--- src/rtl/spiart_spi_if.sv ---
// -----------------------------------------------------------------------------
// spiart_spi_if
// Bundles the command-side request/response signals and the SPI pins of the
// byte-wide SPI master.
//   master modport : upstream command logic plus the external pin side.
//                    Drives cpol/cpha/divparam/spi_tx/spi_start and miso.
//                    Observes spi_busy/spi_rx/sclk/mosi.
//   slave modport  : the SPI master itself (spiart_spi).
// -----------------------------------------------------------------------------
interface spiart_spi_if;
  logic       cpol;
  logic       cpha;
  logic [7:0] divparam;
  logic [7:0] spi_tx;
  logic       spi_start;
  logic       spi_busy;
  logic [7:0] spi_rx;
  logic       sclk;
  logic       mosi;
  logic       miso;

  modport master (
    output cpol, cpha, divparam, spi_tx, spi_start, miso,
    input  spi_busy, spi_rx, sclk, mosi
  );

  modport slave (
    input  cpol, cpha, divparam, spi_tx, spi_start, miso,
    output spi_busy, spi_rx, sclk, mosi
  );
endinterface

--- src/rtl/spiart_spi.sv ---
// -----------------------------------------------------------------------------
// spiart_spi
// Byte-wide SPI master executing single-byte transfers for the SPI-UART bridge.
// Ports:
//   clk   : system clock, rising edge
//   reset : asynchronous active-high reset
//   bus   : spiart_spi_if.slave
//           in  cpol, cpha, divparam[7:0], spi_tx[7:0], spi_start, miso
//           out spi_busy, spi_rx[7:0], sclk, mosi
// A transfer is 16 SCLK edge events plus one trailing half-period, so busy
// lasts exactly 17*D clk cycles (D = divparam, with 0 treated as 1).
// Build option:
//   SPIART_SPI_MISO_SYNC_EN defined   -> MISO passes a 2-flop synchronizer.
//   SPIART_SPI_MISO_SYNC_EN undefined -> MISO sampled directly at the event.
// -----------------------------------------------------------------------------
module spiart_spi (
  input  logic         clk,
  input  logic         reset,
  spiart_spi_if.slave  bus
);

  typedef enum logic [1:0] {
    IDLE = 2'd0,
    RUN  = 2'd1,
    TAIL = 2'd2
  } state_e;

  state_e     state_q, state_d;
  logic [7:0] cnt_q, cnt_d;
  logic [4:0] edge_q, edge_d;
  logic [7:0] shift_q, shift_d;
  logic [7:0] div_q, div_d;
  logic       cpol_q, cpol_d;
  logic       cpha_q, cpha_d;
  logic       busy_q, busy_d;
  logic [7:0] rx_q, rx_d;
  logic       sclk_q, sclk_d;
  logic       mosi_q, mosi_d;

  logic [7:0] div_eff_s;
  logic [4:0] edge_inc_s;
  logic       lead_s;
  logic       miso_s;

  // A zero divider would stall the counter, so it behaves as 1.
  assign div_eff_s  = (bus.divparam == 8'd0) ? 8'd1 : bus.divparam;
  assign edge_inc_s = edge_q + 5'd1;
  // Odd-numbered events are leading SCLK edges.
  assign lead_s     = edge_inc_s[0];

`ifdef SPIART_SPI_MISO_SYNC_EN
  logic miso_meta_q;
  logic miso_sync_q;

  // Two-flop synchronizer for the asynchronous MISO pin.
  always_ff @(posedge clk or posedge reset) begin
    if (reset) begin
      miso_meta_q <= 1'b0;
      miso_sync_q <= 1'b0;
    end else begin
      miso_meta_q <= bus.miso;
      miso_sync_q <= miso_meta_q;
    end
  end

  assign miso_s = miso_sync_q;
`else
  assign miso_s = bus.miso;
`endif

  // State and datapath registers.
  always_ff @(posedge clk or posedge reset) begin
    if (reset) begin
      state_q <= IDLE;
      cnt_q   <= 8'd0;
      edge_q  <= 5'd0;
      shift_q <= 8'h00;
      div_q   <= 8'd1;
      cpol_q  <= 1'b0;
      cpha_q  <= 1'b0;
      busy_q  <= 1'b0;
      rx_q    <= 8'h00;
      sclk_q  <= 1'b0;
      mosi_q  <= 1'b0;
    end else begin
      state_q <= state_d;
      cnt_q   <= cnt_d;
      edge_q  <= edge_d;
      shift_q <= shift_d;
      div_q   <= div_d;
      cpol_q  <= cpol_d;
      cpha_q  <= cpha_d;
      busy_q  <= busy_d;
      rx_q    <= rx_d;
      sclk_q  <= sclk_d;
      mosi_q  <= mosi_d;
    end
  end

  // Next-state and output logic of the transfer sequencer.
  always_comb begin
    state_d = state_q;
    cnt_d   = cnt_q;
    edge_d  = edge_q;
    shift_d = shift_q;
    div_d   = div_q;
    cpol_d  = cpol_q;
    cpha_d  = cpha_q;
    busy_d  = busy_q;
    rx_d    = rx_q;
    sclk_d  = sclk_q;
    mosi_d  = mosi_q;

    case (state_q)
      IDLE: begin
        sclk_d = bus.cpol;
        if (bus.spi_start) begin
          shift_d = bus.spi_tx;
          cpol_d  = bus.cpol;
          cpha_d  = bus.cpha;
          div_d   = div_eff_s;
          cnt_d   = div_eff_s;
          edge_d  = 5'd0;
          busy_d  = 1'b1;
          state_d = RUN;
          // Mode 0/2 must present the MSB before the first (sampling) edge.
          if (!bus.cpha) begin
            mosi_d = bus.spi_tx[7];
          end else begin
            mosi_d = mosi_q;
          end
        end else begin
          busy_d = 1'b0;
        end
      end

      RUN: begin
        if (cnt_q <= 8'd1) begin
          cnt_d  = div_q;
          edge_d = edge_inc_s;
          sclk_d = ~sclk_q;
          if (!cpha_q) begin
            if (lead_s) begin
              shift_d = {shift_q[6:0], miso_s};
            end else if (edge_inc_s != 5'd16) begin
              // Shift already moved the next bit to position 7 on the leading edge.
              mosi_d = shift_q[7];
            end else begin
              mosi_d = mosi_q;
            end
          end else begin
            if (lead_s) begin
              mosi_d = shift_q[7];
            end else begin
              shift_d = {shift_q[6:0], miso_s};
            end
          end
          // The reload above doubles as the timer for the trailing half-period.
          if (edge_inc_s == 5'd16) begin
            state_d = TAIL;
          end else begin
            state_d = RUN;
          end
        end else begin
          cnt_d = cnt_q - 8'd1;
        end
      end

      TAIL: begin
        sclk_d = cpol_q;
        if (cnt_q <= 8'd1) begin
          rx_d    = shift_q;
          busy_d  = 1'b0;
          state_d = IDLE;
        end else begin
          cnt_d = cnt_q - 8'd1;
        end
      end

      default: begin
        state_d = IDLE;
        busy_d  = 1'b0;
      end
    endcase
  end

  assign bus.spi_busy = busy_q;
  assign bus.spi_rx   = rx_q;
  assign bus.sclk     = sclk_q;
  assign bus.mosi     = mosi_q;

endmodule

--- src/flat_wrapper.sv ---
// flat-port wrapper written by rule: the top's interface ports become plain ports
module spiart_spi_flat 
  (clk, reset, bus_cpol, bus_cpha, bus_divparam, bus_spi_tx, bus_spi_start, bus_miso, bus_spi_busy, bus_spi_rx, bus_sclk, bus_mosi);
  spiart_spi_if bus_i ();
  input  logic clk;
  input  logic reset;
  input wire logic [$bits(bus_i.cpol)-1:0] bus_cpol;
  input wire logic [$bits(bus_i.cpha)-1:0] bus_cpha;
  input wire logic [$bits(bus_i.divparam)-1:0] bus_divparam;
  input wire logic [$bits(bus_i.spi_tx)-1:0] bus_spi_tx;
  input wire logic [$bits(bus_i.spi_start)-1:0] bus_spi_start;
  input wire logic [$bits(bus_i.miso)-1:0] bus_miso;
  output wire logic [$bits(bus_i.spi_busy)-1:0] bus_spi_busy;
  output wire logic [$bits(bus_i.spi_rx)-1:0] bus_spi_rx;
  output wire logic [$bits(bus_i.sclk)-1:0] bus_sclk;
  output wire logic [$bits(bus_i.mosi)-1:0] bus_mosi;
  assign bus_i.cpol = bus_cpol;
  assign bus_i.cpha = bus_cpha;
  assign bus_i.divparam = bus_divparam;
  assign bus_i.spi_tx = bus_spi_tx;
  assign bus_i.spi_start = bus_spi_start;
  assign bus_i.miso = bus_miso;
  assign bus_spi_busy = bus_i.spi_busy;
  assign bus_spi_rx = bus_i.spi_rx;
  assign bus_sclk = bus_i.sclk;
  assign bus_mosi = bus_i.mosi;
  spiart_spi u_core (.clk(clk), .reset(reset), .bus(bus_i));
endmodule
--- config.mk ---
export PLATFORM = asap7
export DESIGN_NAME = spiart_spi_flat
export DESIGN_NICKNAME = d
export VERILOG_FILES = /design/src/rtl/spiart_spi_if.sv /design/src/rtl/spiart_spi.sv /design/src/flat_wrapper.sv
export SDC_FILE = /design/constraint.sdc
export NUM_CORES = 1
export LEC_CHECK = 0
export BUFFER_PORTS_ARGS = -buffer_cell BUFx2_ASAP7_75t_R
export CAP_MARGIN = 10
export CORE_MARGIN = 0.75
export CORE_UTILIZATION = 37
export CORNER = TC
export DETAILED_ROUTE_END_ITERATION = 10
export PLACE_DENSITY_LB_ADDON = 0.12
export SYNTH_ARGS = -nofsm -noshare
export SYNTH_HDL_FRONTEND = slang
export SYNTH_SLANG_ARGS = --single-unit
--- constraint.sdc ---
# times in ps, capacitances in fF
create_clock -name clk -period 290 [get_ports clk]
set_input_delay 58 -clock clk [delete_from_list [all_inputs] [get_ports clk]]
set_output_delay 58 -clock clk [all_outputs]
set_load 0.5 [all_outputs]
==> Implementation_results.wiki, run 1 <==
{| class="wikitable"
! Metric !! Value
|-
| Leakage component of the power || a little over 40 nW
|-
| Core area || a little under 100 um^2
|-
| Number of hold buffers added after CTS || 0
|-
| Worst setup slack after layout || ~15 ps
|-
| CTS H-Tree Depth || 2
|-
| Clk network pwr share || between 40% and 50%
|-
| Number of global-route vias before repair || roughly 2500
|-
| Worst reg2reg endpoint || u_core.shift_q[1]$_DFFE_PP0P_
|-
| Average wire per standard cell || approximately 1.8 um
|-
| Number of hold violations in the final report || 0
|-
| Die outline width || between 10 and 15 um
|-
| Effective utilization at floorplan || a little under two fifths
|-
| Share of post-route cells with drive strength above 1 || between 30% and 40%
|-
| First-pass DRT Iterations || 3
|-
| Clock tree root buffer cell || BUFx2
|-
| Biggest area consumer among synthesized cells || DFFASRHQNx1
|-
| Depth of the most critical reg-to-reg path || 5
|-
| Die height || between 10 and 15 um
|-
| DRC viols || 0
|-
| Crit-path most repeated cell || AND4x2
|-
| Total standard cell area after synthesis || between 30 and 40 um^2
|-
| Placed instance count || around 410
|-
| Aggregate routed wire length || between 700 and 800 um
|-
| Crit path kind || reg2reg
|-
| Proportion of power drawn by flip-flops and latches || between 50% and 60%
|-
| Number of buffers added for setup after CTS || 0
|-
| Num CTS Buffers || 5
|-
| Top FF cell, synth || DFFASRHQNx1
|-
| Global-route wire length before repair || between 1 and 1.5 mm
|-
| Maximum VDD drop || 1815 uV
|-
| Routed M4 length || between 40 and 50 um
|-
| Final global-route overflow total || 0
|-
| Max-Cap Viols || 0
|-
| CTS tree || done
|-
| Port buffer count || 32
|-
| Ant. Diodes || 0
|-
| Worst Path Max Fanout || 8
|-
| Proportion of synthesized chip area in sequential cells || 45.34%
|-
| Number of antenna-violating nets in the routed design || 0
|-
| Largest net degree at the start of global routing || 32
|-
| M2 Routed Length || roughly 310 um
|-
| R2r setup slk || approximately 15 ps
|-
| Ports placed on the boundary || 33
|-
| Total of warnings raised by yosys || 1
|-
| Post-Syn Area per Cell || around 0.14 um^2
|-
| Post-layout minimum cycle time || between 200 and 300 ps
|-
| Cell-internal power || 0.1711 mW
|-
| Final number of max-transition violations || 0
|-
| Share of flip-flops with an asynchronous set or reset || 100.0%
|-
| Kind of start point of the critical path || flop
|-
| Data required time of the worst path || roughly 330 ps
|-
| HPWL after detailed placement || between 500 and 600 um
|-
| Share of power burned in combinational logic || roughly 6.6%
|-
| Pre-CTS setup slack || about 11 ps
|-
| Sinks on the clock net || 44
|-
| 1st-iter DRT viols || 58
|-
| Arrival time of data at the critical path endpoint || between 300 and 400 ps
|-
| Most common cell in the synthesized netlist || DFFASRHQNx1
|-
| Maximum number of buffers from clock root to sink || 2
|-
| Run status || finished, final reports clean
|-
| Class of the worst hold path || in2async
|-
| Gpl congestion || 0.5242
|-
| Source-to-sink clock delay at the later pin of the worst-skew pair || ~56 ps
|-
| Transition time of the tightest slew-check pin || roughly 90 ps
|-
| Layout-stage area growth over the synthesis result || 21.80%
|-
| Crit-path cells || AND4x2 -> AND4x2 -> OR2x6 -> OAI21x1 -> AOI21x1
|-
| Reg clk slew, reported paths || about 42 ps
|-
| Synth Register Bits || 44
|-
| Top post-synthesis cells by count || DFFASRHQNx1, INVx1, NAND2x1
|-
| Total via count after detailed routing || around 2700
|-
| Power dissipated by switching net loads || between 0.07 and 0.08 mW
|-
| Post-synthesis cell count || 257
|-
| Standard-cell rows || 36
|-
| Switching share of power || 29.11%
|-
| Total Die Area || roughly 130 um^2
|-
| Worst path max stage delay || slightly below 70 ps
|-
| Leading cell types by total area after synthesis || DFFASRHQNx1, AOI21x1, NAND2x1
|-
| Setup Skew || 5.757 ps
|-
| Total of endpoints with negative setup slack in the final report || 0
|-
| Fin crit share || a little over nine tenths
|-
| Reg2Reg Launch Point || u_core.cnt_q[7]$_DFFE_PP0P_
|-
| Total Nets Final || between 300 and 400
|-
| Critical path endpoint category || flop
|-
| Post-synth top area share || 45.34%
|-
| Aggregate global-route resource usage || between 7 and 8%
|-
| Power per Cell Area || 5389 nW/um^2
|-
| Cell variety after synth || 30
|-
| Number of cells in the finished layout apart from fillers || 420
|-
| RSZ-0062 raised after global routing || false
|-
| Wire length on M3 || just under 400 um
|-
| Max Freq || around 3.6 GHz
|-
| Overall power of the completed layout || 0.2415 mW
|-
| Normalized max-slew margin || a little under three quarters
|-
| Drt via density || 6.398
|-
| Setup Total Neg Slack || 0 ps
|-
| Critical-path cell with the highest stage delay || DFFASRHQNx1
|}
==> sequential cells by signal, indices dropped and copies added, names as in the netlist <==
| register | flops |
|---|---|
| u_core.shift_q | 8 |
| u_core.bus.sclk | 1 |
| u_core.cnt_q | 8 |
| u_core.cpha_q | 1 |
| u_core.edge_q | 5 |
| u_core.bus.spi_busy | 1 |
| u_core.cpol_q | 1 |
| u_core.div_q | 8 |
| u_core.bus.mosi | 1 |
| u_core.state_q | 2 |
| u_core.bus.spi_rx | 8 |
==> layer usage <==
layer | up-vias | part of all wire [%] | track usage [%]
M1 | 1039 | - | -
M6 | 0 | 0 | 0
M2 | 1507 | 41 | 17.37
M7 | - | 0 | 0
M4 | 20 | 6.5 | 1.744
M5 | 0 | 1.7 | 1.560
M3 | 121 | 51 | 14.77
==> critical path, delay by kind of cell, from the launching register on <==
| kind | cells | cell delay [ps] |
|---|---|---|
| flops | 1 | 69 |
| simple gates | 3 | 129 |
| compound gates | 2 | 54 |
==> cell families (layout without fill, tap and decap cells) <==
logic type,Yosys count,after routing,share of synthesized area [%]
flops,44,44,45.34
compound gates,95,95,29.13
simple gates,76,76,18.67
xor+xnor,2,2,0.8720
buf+inv,39,87,5.866
other cells,1,44,0.1189
==> cell usage in the layout (no fill, tap or decap), types with 3 or more instances in the layout <==
| cell type | netlist | routed |
|---|---|---|
| AND2x2 | 8 | 8 |
| AND3x1 | 17 | 17 |
| AO21x1 | 17 | 17 |
| AO32x1 | 7 | 7 |
| AOI21x1 | 20 | 20 |
| BUFx2 | 9 | 37 |
| BUFx3 | 2 | 18 |
| DFFASRHQNx1 | 44 | 44 |
| INVx1 | 27 | 26 |
| NAND2x1 | 26 | 26 |
| NOR2x1 | 6 | 6 |
| OA211x2 | 9 | 9 |
| OA21x2 | 21 | 21 |
| OAI21x1 | 9 | 9 |
| OAI22x1 | 3 | 3 |
| OR2x2 | 4 | 4 |
| OR3x1 | 6 | 6 |
| OR4x1 | 4 | 4 |
| TIEHIx1 | 1 | 44 |
==> power by group through the flow <==
stage / combinational [mW] / sequential, mW / clock [mW]
after CTS: 0.0161 / 0.124 / 0.102
after detailed placement: 0.0160 / 0.129 / 0
after floorplan: 0.00781 / 0.129 / 0
after global placement: 0.0161 / 0.129 / 0
final: 0.0160 / 0.124 / 0.101
after global routing: 0.0174 / 0.124 / 0.107
==> worst max path at each step <==
stage	slack, ps	depth (start not counted)	start	end
after detailed placement	11	5	u_core.cnt_q[7]$_DFFE_PP0P_	u_core.shift_q[1]$_DFFE_PP0P_
after floorplan	19	6	u_core.cnt_q[2]$_DFFE_PP0P_	u_core.shift_q[0]$_DFFE_PP0P_
final	15	5	u_core.cnt_q[7]$_DFFE_PP0P_	u_core.shift_q[1]$_DFFE_PP0P_
after CTS	7	5	u_core.cnt_q[7]$_DFFE_PP0P_	u_core.shift_q[1]$_DFFE_PP0P_
after global routing	7	5	u_core.cnt_q[7]$_DFFE_PP0P_	u_core.shift_q[4]$_DFFE_PP0P_
after global placement	15	5	u_core.cnt_q[7]$_DFFE_PP0P_	u_core.shift_q[0]$_DFFE_PP0P_
==> stage by stage <==
step	util [%]	hold slack, ps	cell area [um^2]
2_1_floorplan	-	54.64	38.67
3_3_place_gp	45.56	56.28	44.00
3_5_place_dp	45.56	56.71	44.00
4_1_cts	46.38	7.010	44.79
5_1_grt	46.39	5.677	44.80
6_report	46.39	7.357	44.80
==> layout make-up <==
cell class	count	area (um^2)
clock buffers	7	0.7144
clock inverters	1	0.07290
fillers	530	51.77
inverters	27	1.196
multi-input cells	173	17.92
flip-flops and latches	44	16.68
well taps	72	2.100
tie cells	44	1.925
repair buffers	52	4.199
==> timing repair <==
| item | CTS | global route |
|---|---|---|
| hold endpoints to repair | 0 | 0 |
| endpoints found under the setup margin | 0 | 8 |
| resized for setup | 0 | 1 |
(Power assumes the default switching activity.)
==> inputs of run 2 (changes only) <==
--- a/config.mk
+++ b/config.mk
@@ -5,13 +5,14 @@
 export SDC_FILE = /design/constraint.sdc
 export NUM_CORES = 1
 export LEC_CHECK = 0
-export BUFFER_PORTS_ARGS = -buffer_cell BUFx2_ASAP7_75t_R
 export CAP_MARGIN = 10
 export CORE_MARGIN = 0.75
 export CORE_UTILIZATION = 37
 export CORNER = TC
 export DETAILED_ROUTE_END_ITERATION = 10
+export DONT_BUFFER_PORTS = 1
 export PLACE_DENSITY_LB_ADDON = 0.12
+export RECOVER_POWER = 50
 export SYNTH_ARGS = -nofsm -noshare
 export SYNTH_HDL_FRONTEND = slang
 export SYNTH_SLANG_ARGS = --single-unit
==> run 2 against run 1 <==
Against the previous run:
- first-iteration DRC count increased by 55%
- cell area decreased by 4.6%
- combinational power is 29% lower
- wire length rose by 1.5%
- fmax down 0.15%
- worst setup slack worse by 0.42 ps
- global-route usage hardly changed
- clock skew is 0.57 ps higher
==> Implementation_results.wiki, run 2 (same netlist as run 1, synthesis figures left out) <==
{| class="wikitable"
! Metric !! Value
|-
| Arrival time of data at the critical path endpoint || 315 ps (+4 ps)
|-
| Number of antenna-violating nets in the routed design || 0 (unchanged)
|-
| Critical-path cell with the highest stage delay || DFFASRHQNx1
|-
| Overall power of the completed layout || 0.2258 mW (-6.5%)
|-
| Fin crit share || 94.93% (+0.15 points)
|-
| Total area of sequential cells || 16.68 um^2 (unchanged)
|-
| Effective utilization at floorplan || 38.09% (unchanged)
|-
| Number of global-route vias before repair || 2429 (-3.3%)
|-
| Normalized max-slew margin || 49.58% (-22 points)
|-
| Final worst hold slack || 7.940 ps (+0.5828 ps)
|-
| Global-route wire length before repair || 1.227 mm (-2.2%)
|-
| Num CTS Buffers || 5 (unchanged)
|-
| Class of the worst hold path || in2reg
|-
| 1st-iter DRT viols || 90 (+55%)
|-
| DRC viols || 0 (unchanged)
|-
| Count of buffer and inverter cells on the critical path || 1 (+1)
|-
| Max-Cap Viols || 0 (unchanged)
|-
| Final number of max-transition violations || 0 (unchanged)
|-
| Average wire per standard cell || 1.939 um (+7.6%)
|-
| Maximum number of buffers from clock root to sink || 2 (unchanged)
|-
| Depth of the most critical reg-to-reg path || 5 (unchanged)
|-
| Final standard cell utilization of the core || 44.25% (-2.1 points)
|-
| Leakage component of the power || 38.12 nW (-7.8%)
|-
| HPWL after detailed placement || 570 um (-1.9%)
|-
| Cell family with most CP delay || simple AND/OR/NAND/NOR gates
|-
| Run status || finished, final reports clean
|-
| Worst reg2reg endpoint || u_core.shift_q[3]$_DFFE_PP0P_
|-
| Min-Delay Startpoint || bus_divparam[0]
|-
| R2r setup slk || 15 ps (about the same)
|-
| Crit path kind || reg2reg
|-
| Ant. Diodes || 0 (unchanged)
|-
| Share of post-route cells with drive strength above 1 || 26.85% (-5.3 points)
|-
| Total of endpoints with negative setup slack in the final report || 0 (unchanged)
|-
| Kind of start point of the critical path || flop
|-
| Commonest cells after routing, fill and taps aside || DFFASRHQNx1, TIEHIx1, INVx1
|-
| Worst Path Max Fanout || 14 (+6)
|-
| CTS tree || done
|-
| Gpl congestion || 0.5371 (+2.5%)
|-
| Maximum VDD drop || 2255 uV (+24%)
|-
| Number of hold violations in the final report || 0 (unchanged)
|-
| First-pass DRT Iterations || 4 (+1)
|-
| Die height || 11.47 um (unchanged)
|-
| Die outline width || 11.47 um (unchanged)
|-
| Post-layout minimum cycle time || 275.3 ps (+0.4216 ps)
|-
| Reg2Reg Launch Point || u_core.state_q[0]$_DFFE_PP0P_
|-
| Data required time of the worst path || 330 ps (+3 ps)
|-
| Layout-stage area growth over the synthesis result || 16.17%
|-
| Power per Cell Area || 5284 nW/um^2 (-2.0%)
|-
| Total Die Area || 131.6 um^2 (unchanged)
|-
| End of the worst hold path || u_core.div_q[0]$_DFFE_PP1P_
|-
| Filler cell count in the final layout || 514 (-3.0%)
|-
| Source-to-sink clock delay at the later pin of the worst-skew pair || 59 ps (+3 ps)
|-
| Number of cells in the finished layout apart from fillers || 396 (-5.7%)
|-
| Placed instance count || 378 (-8.3%)
|-
| CTS H-Tree Depth || 2 (unchanged)
|-
| RSZ-0062 raised after global routing || false
|-
| Worst path max stage delay || 68 ps (-2 ps)
|-
| Transition time of the tightest slew-check pin || 161.3 ps (+71.04 ps)
|-
| Port buffer count || 0 (-100%)
|-
| Critical path endpoint category || flop
|-
| Aggregate global-route resource usage || 7.252% (-0.038 points)
|-
| Multi-input logic area || 17.92 um^2 (unchanged)
|-
| Setup Skew || 6.330 ps (+0.5725 ps)
|-
| Cell depth of the worst hold path || 3
|-
| Crit-path cells || BUFx3 -> AND3x1 -> OR2x6 -> OAI21x1 -> AOI21x1
|-
| Reg clk slew, reported paths || 47 ps (+5 ps)
|-
| Standard-cell rows || 36 (unchanged)
|-
| Final global-route overflow total || 0 (unchanged)
|-
| Largest net degree at the start of global routing || 28 (-13%)
|-
| Ports placed on the boundary || 33 (unchanged)
|-
| Drt via density || 6.614 (+3.4%)
|-
| Aggregate routed wire length || 768 um (+1.5%)
|-
| Sinks on the clock net || 44 (unchanged)
|-
| Setup Total Neg Slack || 0 ps (unchanged)
|-
| Max Freq || 3.632 GHz (-0.15%)
|-
| Total Nets Final || 345 (-6.5%)
|-
| Core area || 96.58 um^2 (unchanged)
|-
| Clock tree root buffer cell || BUFx2
|-
| Total via count after detailed routing || 2619 (-2.5%)
|}
-- run 2: where the power goes --
part / switching, mW / internal, mW
combinational: 0.00872 / 0.00260
sequential: 0 / 0.124
clock: 0.0669 / 0.0235
total: 0.0757 / 0.150
-- run 2: metal layers --
metal | GRT usage [%] | part of all wire, % | wire length (um) | vias to the layer above
M1 | - | - | - | 991
M2 | 16.88 | 40 | 310 | 1493
M3 | 14.57 | 51 | 388 | 112
M4 | 1.835 | 6.1 | 47 | 23
M5 | 2.059 | 2.7 | 21 | 0
M6 | 0 | 0 | 0 | 0
M7 | 0 | 0 | 0 | -
-- run 2: how the worst max path moves through the flow --
stage / startpoint / to / cells after the start
6_report: u_core.state_q[0]$_DFFE_PP0P_ / u_core.shift_q[3]$_DFFE_PP0P_ / 5
5_1_grt: u_core.state_q[0]$_DFFE_PP0P_ / u_core.shift_q[3]$_DFFE_PP0P_ / 5
4_1_cts: u_core.cnt_q[7]$_DFFE_PP0P_ / u_core.shift_q[3]$_DFFE_PP0P_ / 5
3_5_place_dp: u_core.cnt_q[7]$_DFFE_PP0P_ / u_core.shift_q[3]$_DFFE_PP0P_ / 5
3_3_place_gp: u_core.cnt_q[7]$_DFFE_PP0P_ / u_core.shift_q[2]$_DFFE_PP0P_ / 5
2_1_floorplan: u_core.cnt_q[2]$_DFFE_PP0P_ / u_core.shift_q[0]$_DFFE_PP0P_ / 6
-- run 2: area by class of cell --
| cell class | instances | area share [%] |
|---|---|---|
| tie | 44 | 4.504 |
| tap | 72 | 4.913 |
| clock inverter | 3 | 0.6482 |
| multi-input combinational | 173 | 41.93 |
| sequential | 44 | 39.03 |
| timing repair buffer | 28 | 5.357 |
| inverter | 27 | 2.764 |
| clock buffer | 5 | 0.8530 |
-- run 2: metrics by stage --
step / instance area, um^2 / worst slack (ps)
global placement: 41.44 / 17.26
CTS: 42.81 / 9.442
finish: 42.73 / 14.70
detailed placement: 41.44 / 12.63
global route: 42.73 / 5.707
floorplan: 38.67 / 18.83
-- run 2: worst register-to-register path, stage by stage, from the launching register on --
cell	delay [ps]
DFFASRHQNx1	68
BUFx3	35
AND3x1	59
OR2x6	38
OAI21x1	34
AOI21x1	23
-- run 2: what timing repair did --
item / CTS / global route
hold endpoints to repair: 25 / 0
gates resized for setup: 0 / 1
setup endpoints to repair: 0 / 4
setup buffers: 0 / 0
hold buffers: 10 / 0
==> inputs of run 3 (changes only) <==
==> constraint.sdc (replaced) <==
# times in ps, capacitances in fF
create_clock -name clk -period 320 [get_ports clk]
set_input_delay 64 -clock clk [delete_from_list [all_inputs] [get_ports clk]]
set_output_delay 64 -clock clk [all_outputs]
set_load 0.5 [all_outputs]
==> run 3 against run 2 <==
Against the previous run:
- flip-flop and latch count unchanged
- non-clock buffer count fell by 11
- worst setup slack worse by 4.4 ps
- clock-buffer cell count is the same
- clock power shrank 14%
- via count decreased by 1.1%
- die area is the same
- sequential share of layout area rose by 0.87 points
- clock skew about the same
- critical path type unchanged
- critical endpoint is now u_core.shift_q[5]$_DFFE_PP0P_
==> Implementation_results.wiki, run 3 (same netlist as run 1, synthesis figures left out) <==
{| class="wikitable"
! Metric !! Value
|-
| Max-Cap Viols || 0 (unchanged)
|-
| Worst path max stage delay || 79 ps (+12 ps)
|-
| Gpl congestion || 0.5405 (+0.63%)
|-
| Switching share of power || 32.72% (-0.79 points)
|-
| Number of antenna-violating nets in the routed design || 0 (unchanged)
|-
| Pre-CTS setup slack || 19.28 ps (+6.648 ps)
|-
| Depth of the most critical reg-to-reg path || 5 (unchanged)
|-
| DRC viols || 0 (unchanged)
|-
| Data required time of the worst path || 356 ps (+27 ps)
|-
| Share of post-route cells with drive strength above 1 || 23.96% (-2.9 points)
|-
| RSZ-0062 raised after global routing || false
|-
| Proportion of power drawn by flip-flops and latches || 56.3% (+1.4 points)
|-
| Drt via density || 6.730 (+1.8%)
|-
| Worst reg2reg endpoint || u_core.shift_q[5]$_DFFE_PP0P_
|-
| Fin crit share || 96.77% (+1.8 points)
|-
| Total via count after detailed routing || 2591 (-1.1%)
|-
| Class of the worst hold path || in2reg
|-
| Run status || finished, final reports clean
|-
| Die height || 11.47 um (unchanged)
|-
| Power dissipated by switching net loads || 0.06540 mW (-14%)
|-
| Reg clk slew, reported paths || 46 ps (about the same)
|-
| Total of endpoints with negative setup slack in the final report || 0 (unchanged)
|-
| CTS H-Tree Depth || 2 (unchanged)
|-
| Global-route wire length before repair || 1.236 mm (+0.73%)
|-
| Final global-route overflow total || 0 (unchanged)
|-
| Maximum VDD drop || 1819 uV (-19%)
|-
| Sinks on the clock net || 44 (unchanged)
|-
| R2r setup slk || 10 ps (-4 ps)
|-
| Setup Skew || 6.292 ps (-0.03827 ps)
|-
| End of the worst hold path || u_core.div_q[6]$_DFFE_PP0P_
|-
| Placed instance count || 370 (-2.1%)
|-
| Effective utilization at floorplan || 38.09% (unchanged)
|-
| Final worst hold slack || 3.586 ps (-4.354 ps)
|-
| Layout-stage area growth over the synthesis result || 13.64%
|-
| Setup Total Neg Slack || 0 ps (unchanged)
|-
| 1st-iter DRT viols || 63 (-30%)
|-
| Ant. Diodes || 0 (unchanged)
|-
| Final number of max-transition violations || 0 (unchanged)
|-
| Clk network pwr share || 38.9% (-1.1 points)
|-
| Kind of start point of the critical path || flop
|-
| Maximum number of buffers from clock root to sink || 2 (unchanged)
|-
| Cell-internal power || 0.1344 mW (-10%)
|-
| Standard-cell rows || 36 (unchanged)
|-
| Commonest cells after routing, fill and taps aside || DFFASRHQNx1, TIEHIx1, INVx1
|-
| Crit-path cells || AND4x2 -> AND4x1 -> OR2x6 -> OAI21x1 -> AOI21x1
|-
| Placed inst area || 40.74 um^2 (-1.7%)
|-
| Aggregate global-route resource usage || 7.248% (about the same)
|-
| Clock tree root buffer cell || BUFx2
|-
| Critical-path cell with the highest stage delay || DFFASRHQNx1
|-
| Die outline width || 11.47 um (unchanged)
|-
| Number of global-route vias before repair || 2384 (-1.9%)
|-
| Critical path endpoint category || flop
|-
| Min-Delay Startpoint || bus_divparam[6]
|-
| Max Freq || 3.229 GHz (-11%)
|-
| Worst Path Max Fanout || 9 (-5)
|-
| Critical path depth in cells || 5 (unchanged)
|-
| Leakage component of the power || 36.32 nW (-4.7%)
|-
| Transition time of the tightest slew-check pin || 141.7 ps (-19.62 ps)
|-
| Cell depth of the worst hold path || 1 (-2)
|-
| First-pass DRT Iterations || 2 (-2)
|-
| HPWL after detailed placement || 561.7 um (-1.5%)
|-
| Count of buffer and inverter cells on the critical path || 0 (-1)
|-
| Largest net degree at the start of global routing || 33 (+18%)
|-
| Final cell area excluding filler cells || 41.80 um^2 (-2.2%)
|-
| Number of hold violations in the final report || 0 (unchanged)
|-
| Share of power burned in combinational logic || 4.8% (-0.2 points)
|-
| Average wire per standard cell || 2.034 um (+4.9%)
|-
| Crit path kind || reg2reg
|-
| Post-CTS sizing || 0 (unchanged)
|-
| Total Nets Final || 334 (-3.2%)
|-
| Power per Cell Area || 4781 nW/um^2 (-9.5%)
|-
| Cell family with most CP delay || simple AND/OR/NAND/NOR gates
|-
| Core area || 96.58 um^2 (unchanged)
|-
| Num CTS Buffers || 5 (unchanged)
|-
| Source-to-sink clock delay at the later pin of the worst-skew pair || 57 ps (-2 ps)
|-
| Worst setup slack after layout || 10.33 ps (-4.368 ps)
|-
| Normalized max-slew margin || 55.71% (+6.1 points)
|-
| Number of cells in the finished layout apart from fillers || 385 (-2.8%)
|-
| Port buffer count || 0 (unchanged)
|-
| Aggregate routed wire length || 783 um (+2.0%)
|-
| Total Die Area || 131.6 um^2 (unchanged)
|-
| Reg2Reg Launch Point || u_core.cnt_q[2]$_DFFE_PP0P_
|-
| Ports placed on the boundary || 33 (unchanged)
|-
| Post-layout minimum cycle time || 309.7 ps (+34.37 ps)
|-
| CTS tree || done
|-
| Arrival time of data at the critical path endpoint || 346 ps (+31 ps)
|}
==> run 3: cell types whose count changed in the layout (fill, tap and decap cells not counted) <==
cell	change
AND4x2	-1
INVx4	-1
INVx3	+2
BUFx2	-3
INVx6	-1
AND4x1	+1
BUFx3	-9
BUFx6f	+1
==> run 3: repair_timing <==
action / CTS / global route
endpoints found under the setup margin: 0 / 0
hold buffers: 1 / 6
endpoints found under the hold margin: 11 / 6
setup buffers: 0 / 0
==> run 3: worst reg2reg max path, stage by stage, from the launching register on <==
cell	delay, ps
DFFASRHQNx1	79
AND4x2	51
AND4x1	62
OR2x6	40
OAI21x1	34
AOI21x1	22
==> run 3: worst max path at each step <==
stage	from	endpoint	slack, ps
6_report	u_core.cnt_q[2]$_DFFE_PP0P_	u_core.shift_q[5]$_DFFE_PP0P_	10
5_1_grt	u_core.cnt_q[2]$_DFFE_PP0P_	u_core.shift_q[7]$_DFFE_PP0P_	1
4_1_cts	u_core.cnt_q[2]$_DFFE_PP0P_	u_core.shift_q[5]$_DFFE_PP0P_	15
3_5_place_dp	u_core.cnt_q[2]$_DFFE_PP0P_	u_core.shift_q[0]$_DFFE_PP0P_	19
3_3_place_gp	u_core.cnt_q[2]$_DFFE_PP0P_	u_core.shift_q[0]$_DFFE_PP0P_	23
2_1_floorplan	u_core.cnt_q[2]$_DFFE_PP0P_	u_core.shift_q[0]$_DFFE_PP0P_	49
==> run 3: layout make-up <==
class | count | area (um^2)
clock inverter | 3 | 0.2187
tap | 72 | 2.100
sequential | 44 | 16.68
multi-input combinational | 173 | 17.90
fill | 513 | 54.78
clock buffer | 5 | 0.3645
tie | 44 | 1.925
inverter | 27 | 1.181
timing repair buffer | 17 | 1.429
==> run 3: power groups by stage <==
stage / sequential (mW) / combinational [mW] / clock, mW
3_5_place_dp: 0.117 / 0.00825 / 0
6_report: 0.112 / 0.00963 / 0.0778
4_1_cts: 0.112 / 0.00850 / 0.0789
5_1_grt: 0.112 / 0.0106 / 0.0835
2_1_floorplan: 0.117 / 0.00708 / 0
3_3_place_gp: 0.117 / 0.00832 / 0
==> run 3: per-layer routing <==
metal,global-route usage [%],routed length [um],up-vias
M1,-,-,969
M2,17.34,324,1467
M3,14.45,384,137
M4,1.744,55,18
M5,1.778,19,0
M6,0,0,0
M7,0,0,-
==> run 3: metrics by stage <==
step	total power [mW]	util, %
finish	0.1998	43.28
global route	0.2066	43.28
CTS	0.1998	42.86
detailed placement	0.1252	42.18
global placement	0.1252	42.18
floorplan	0.1242	-
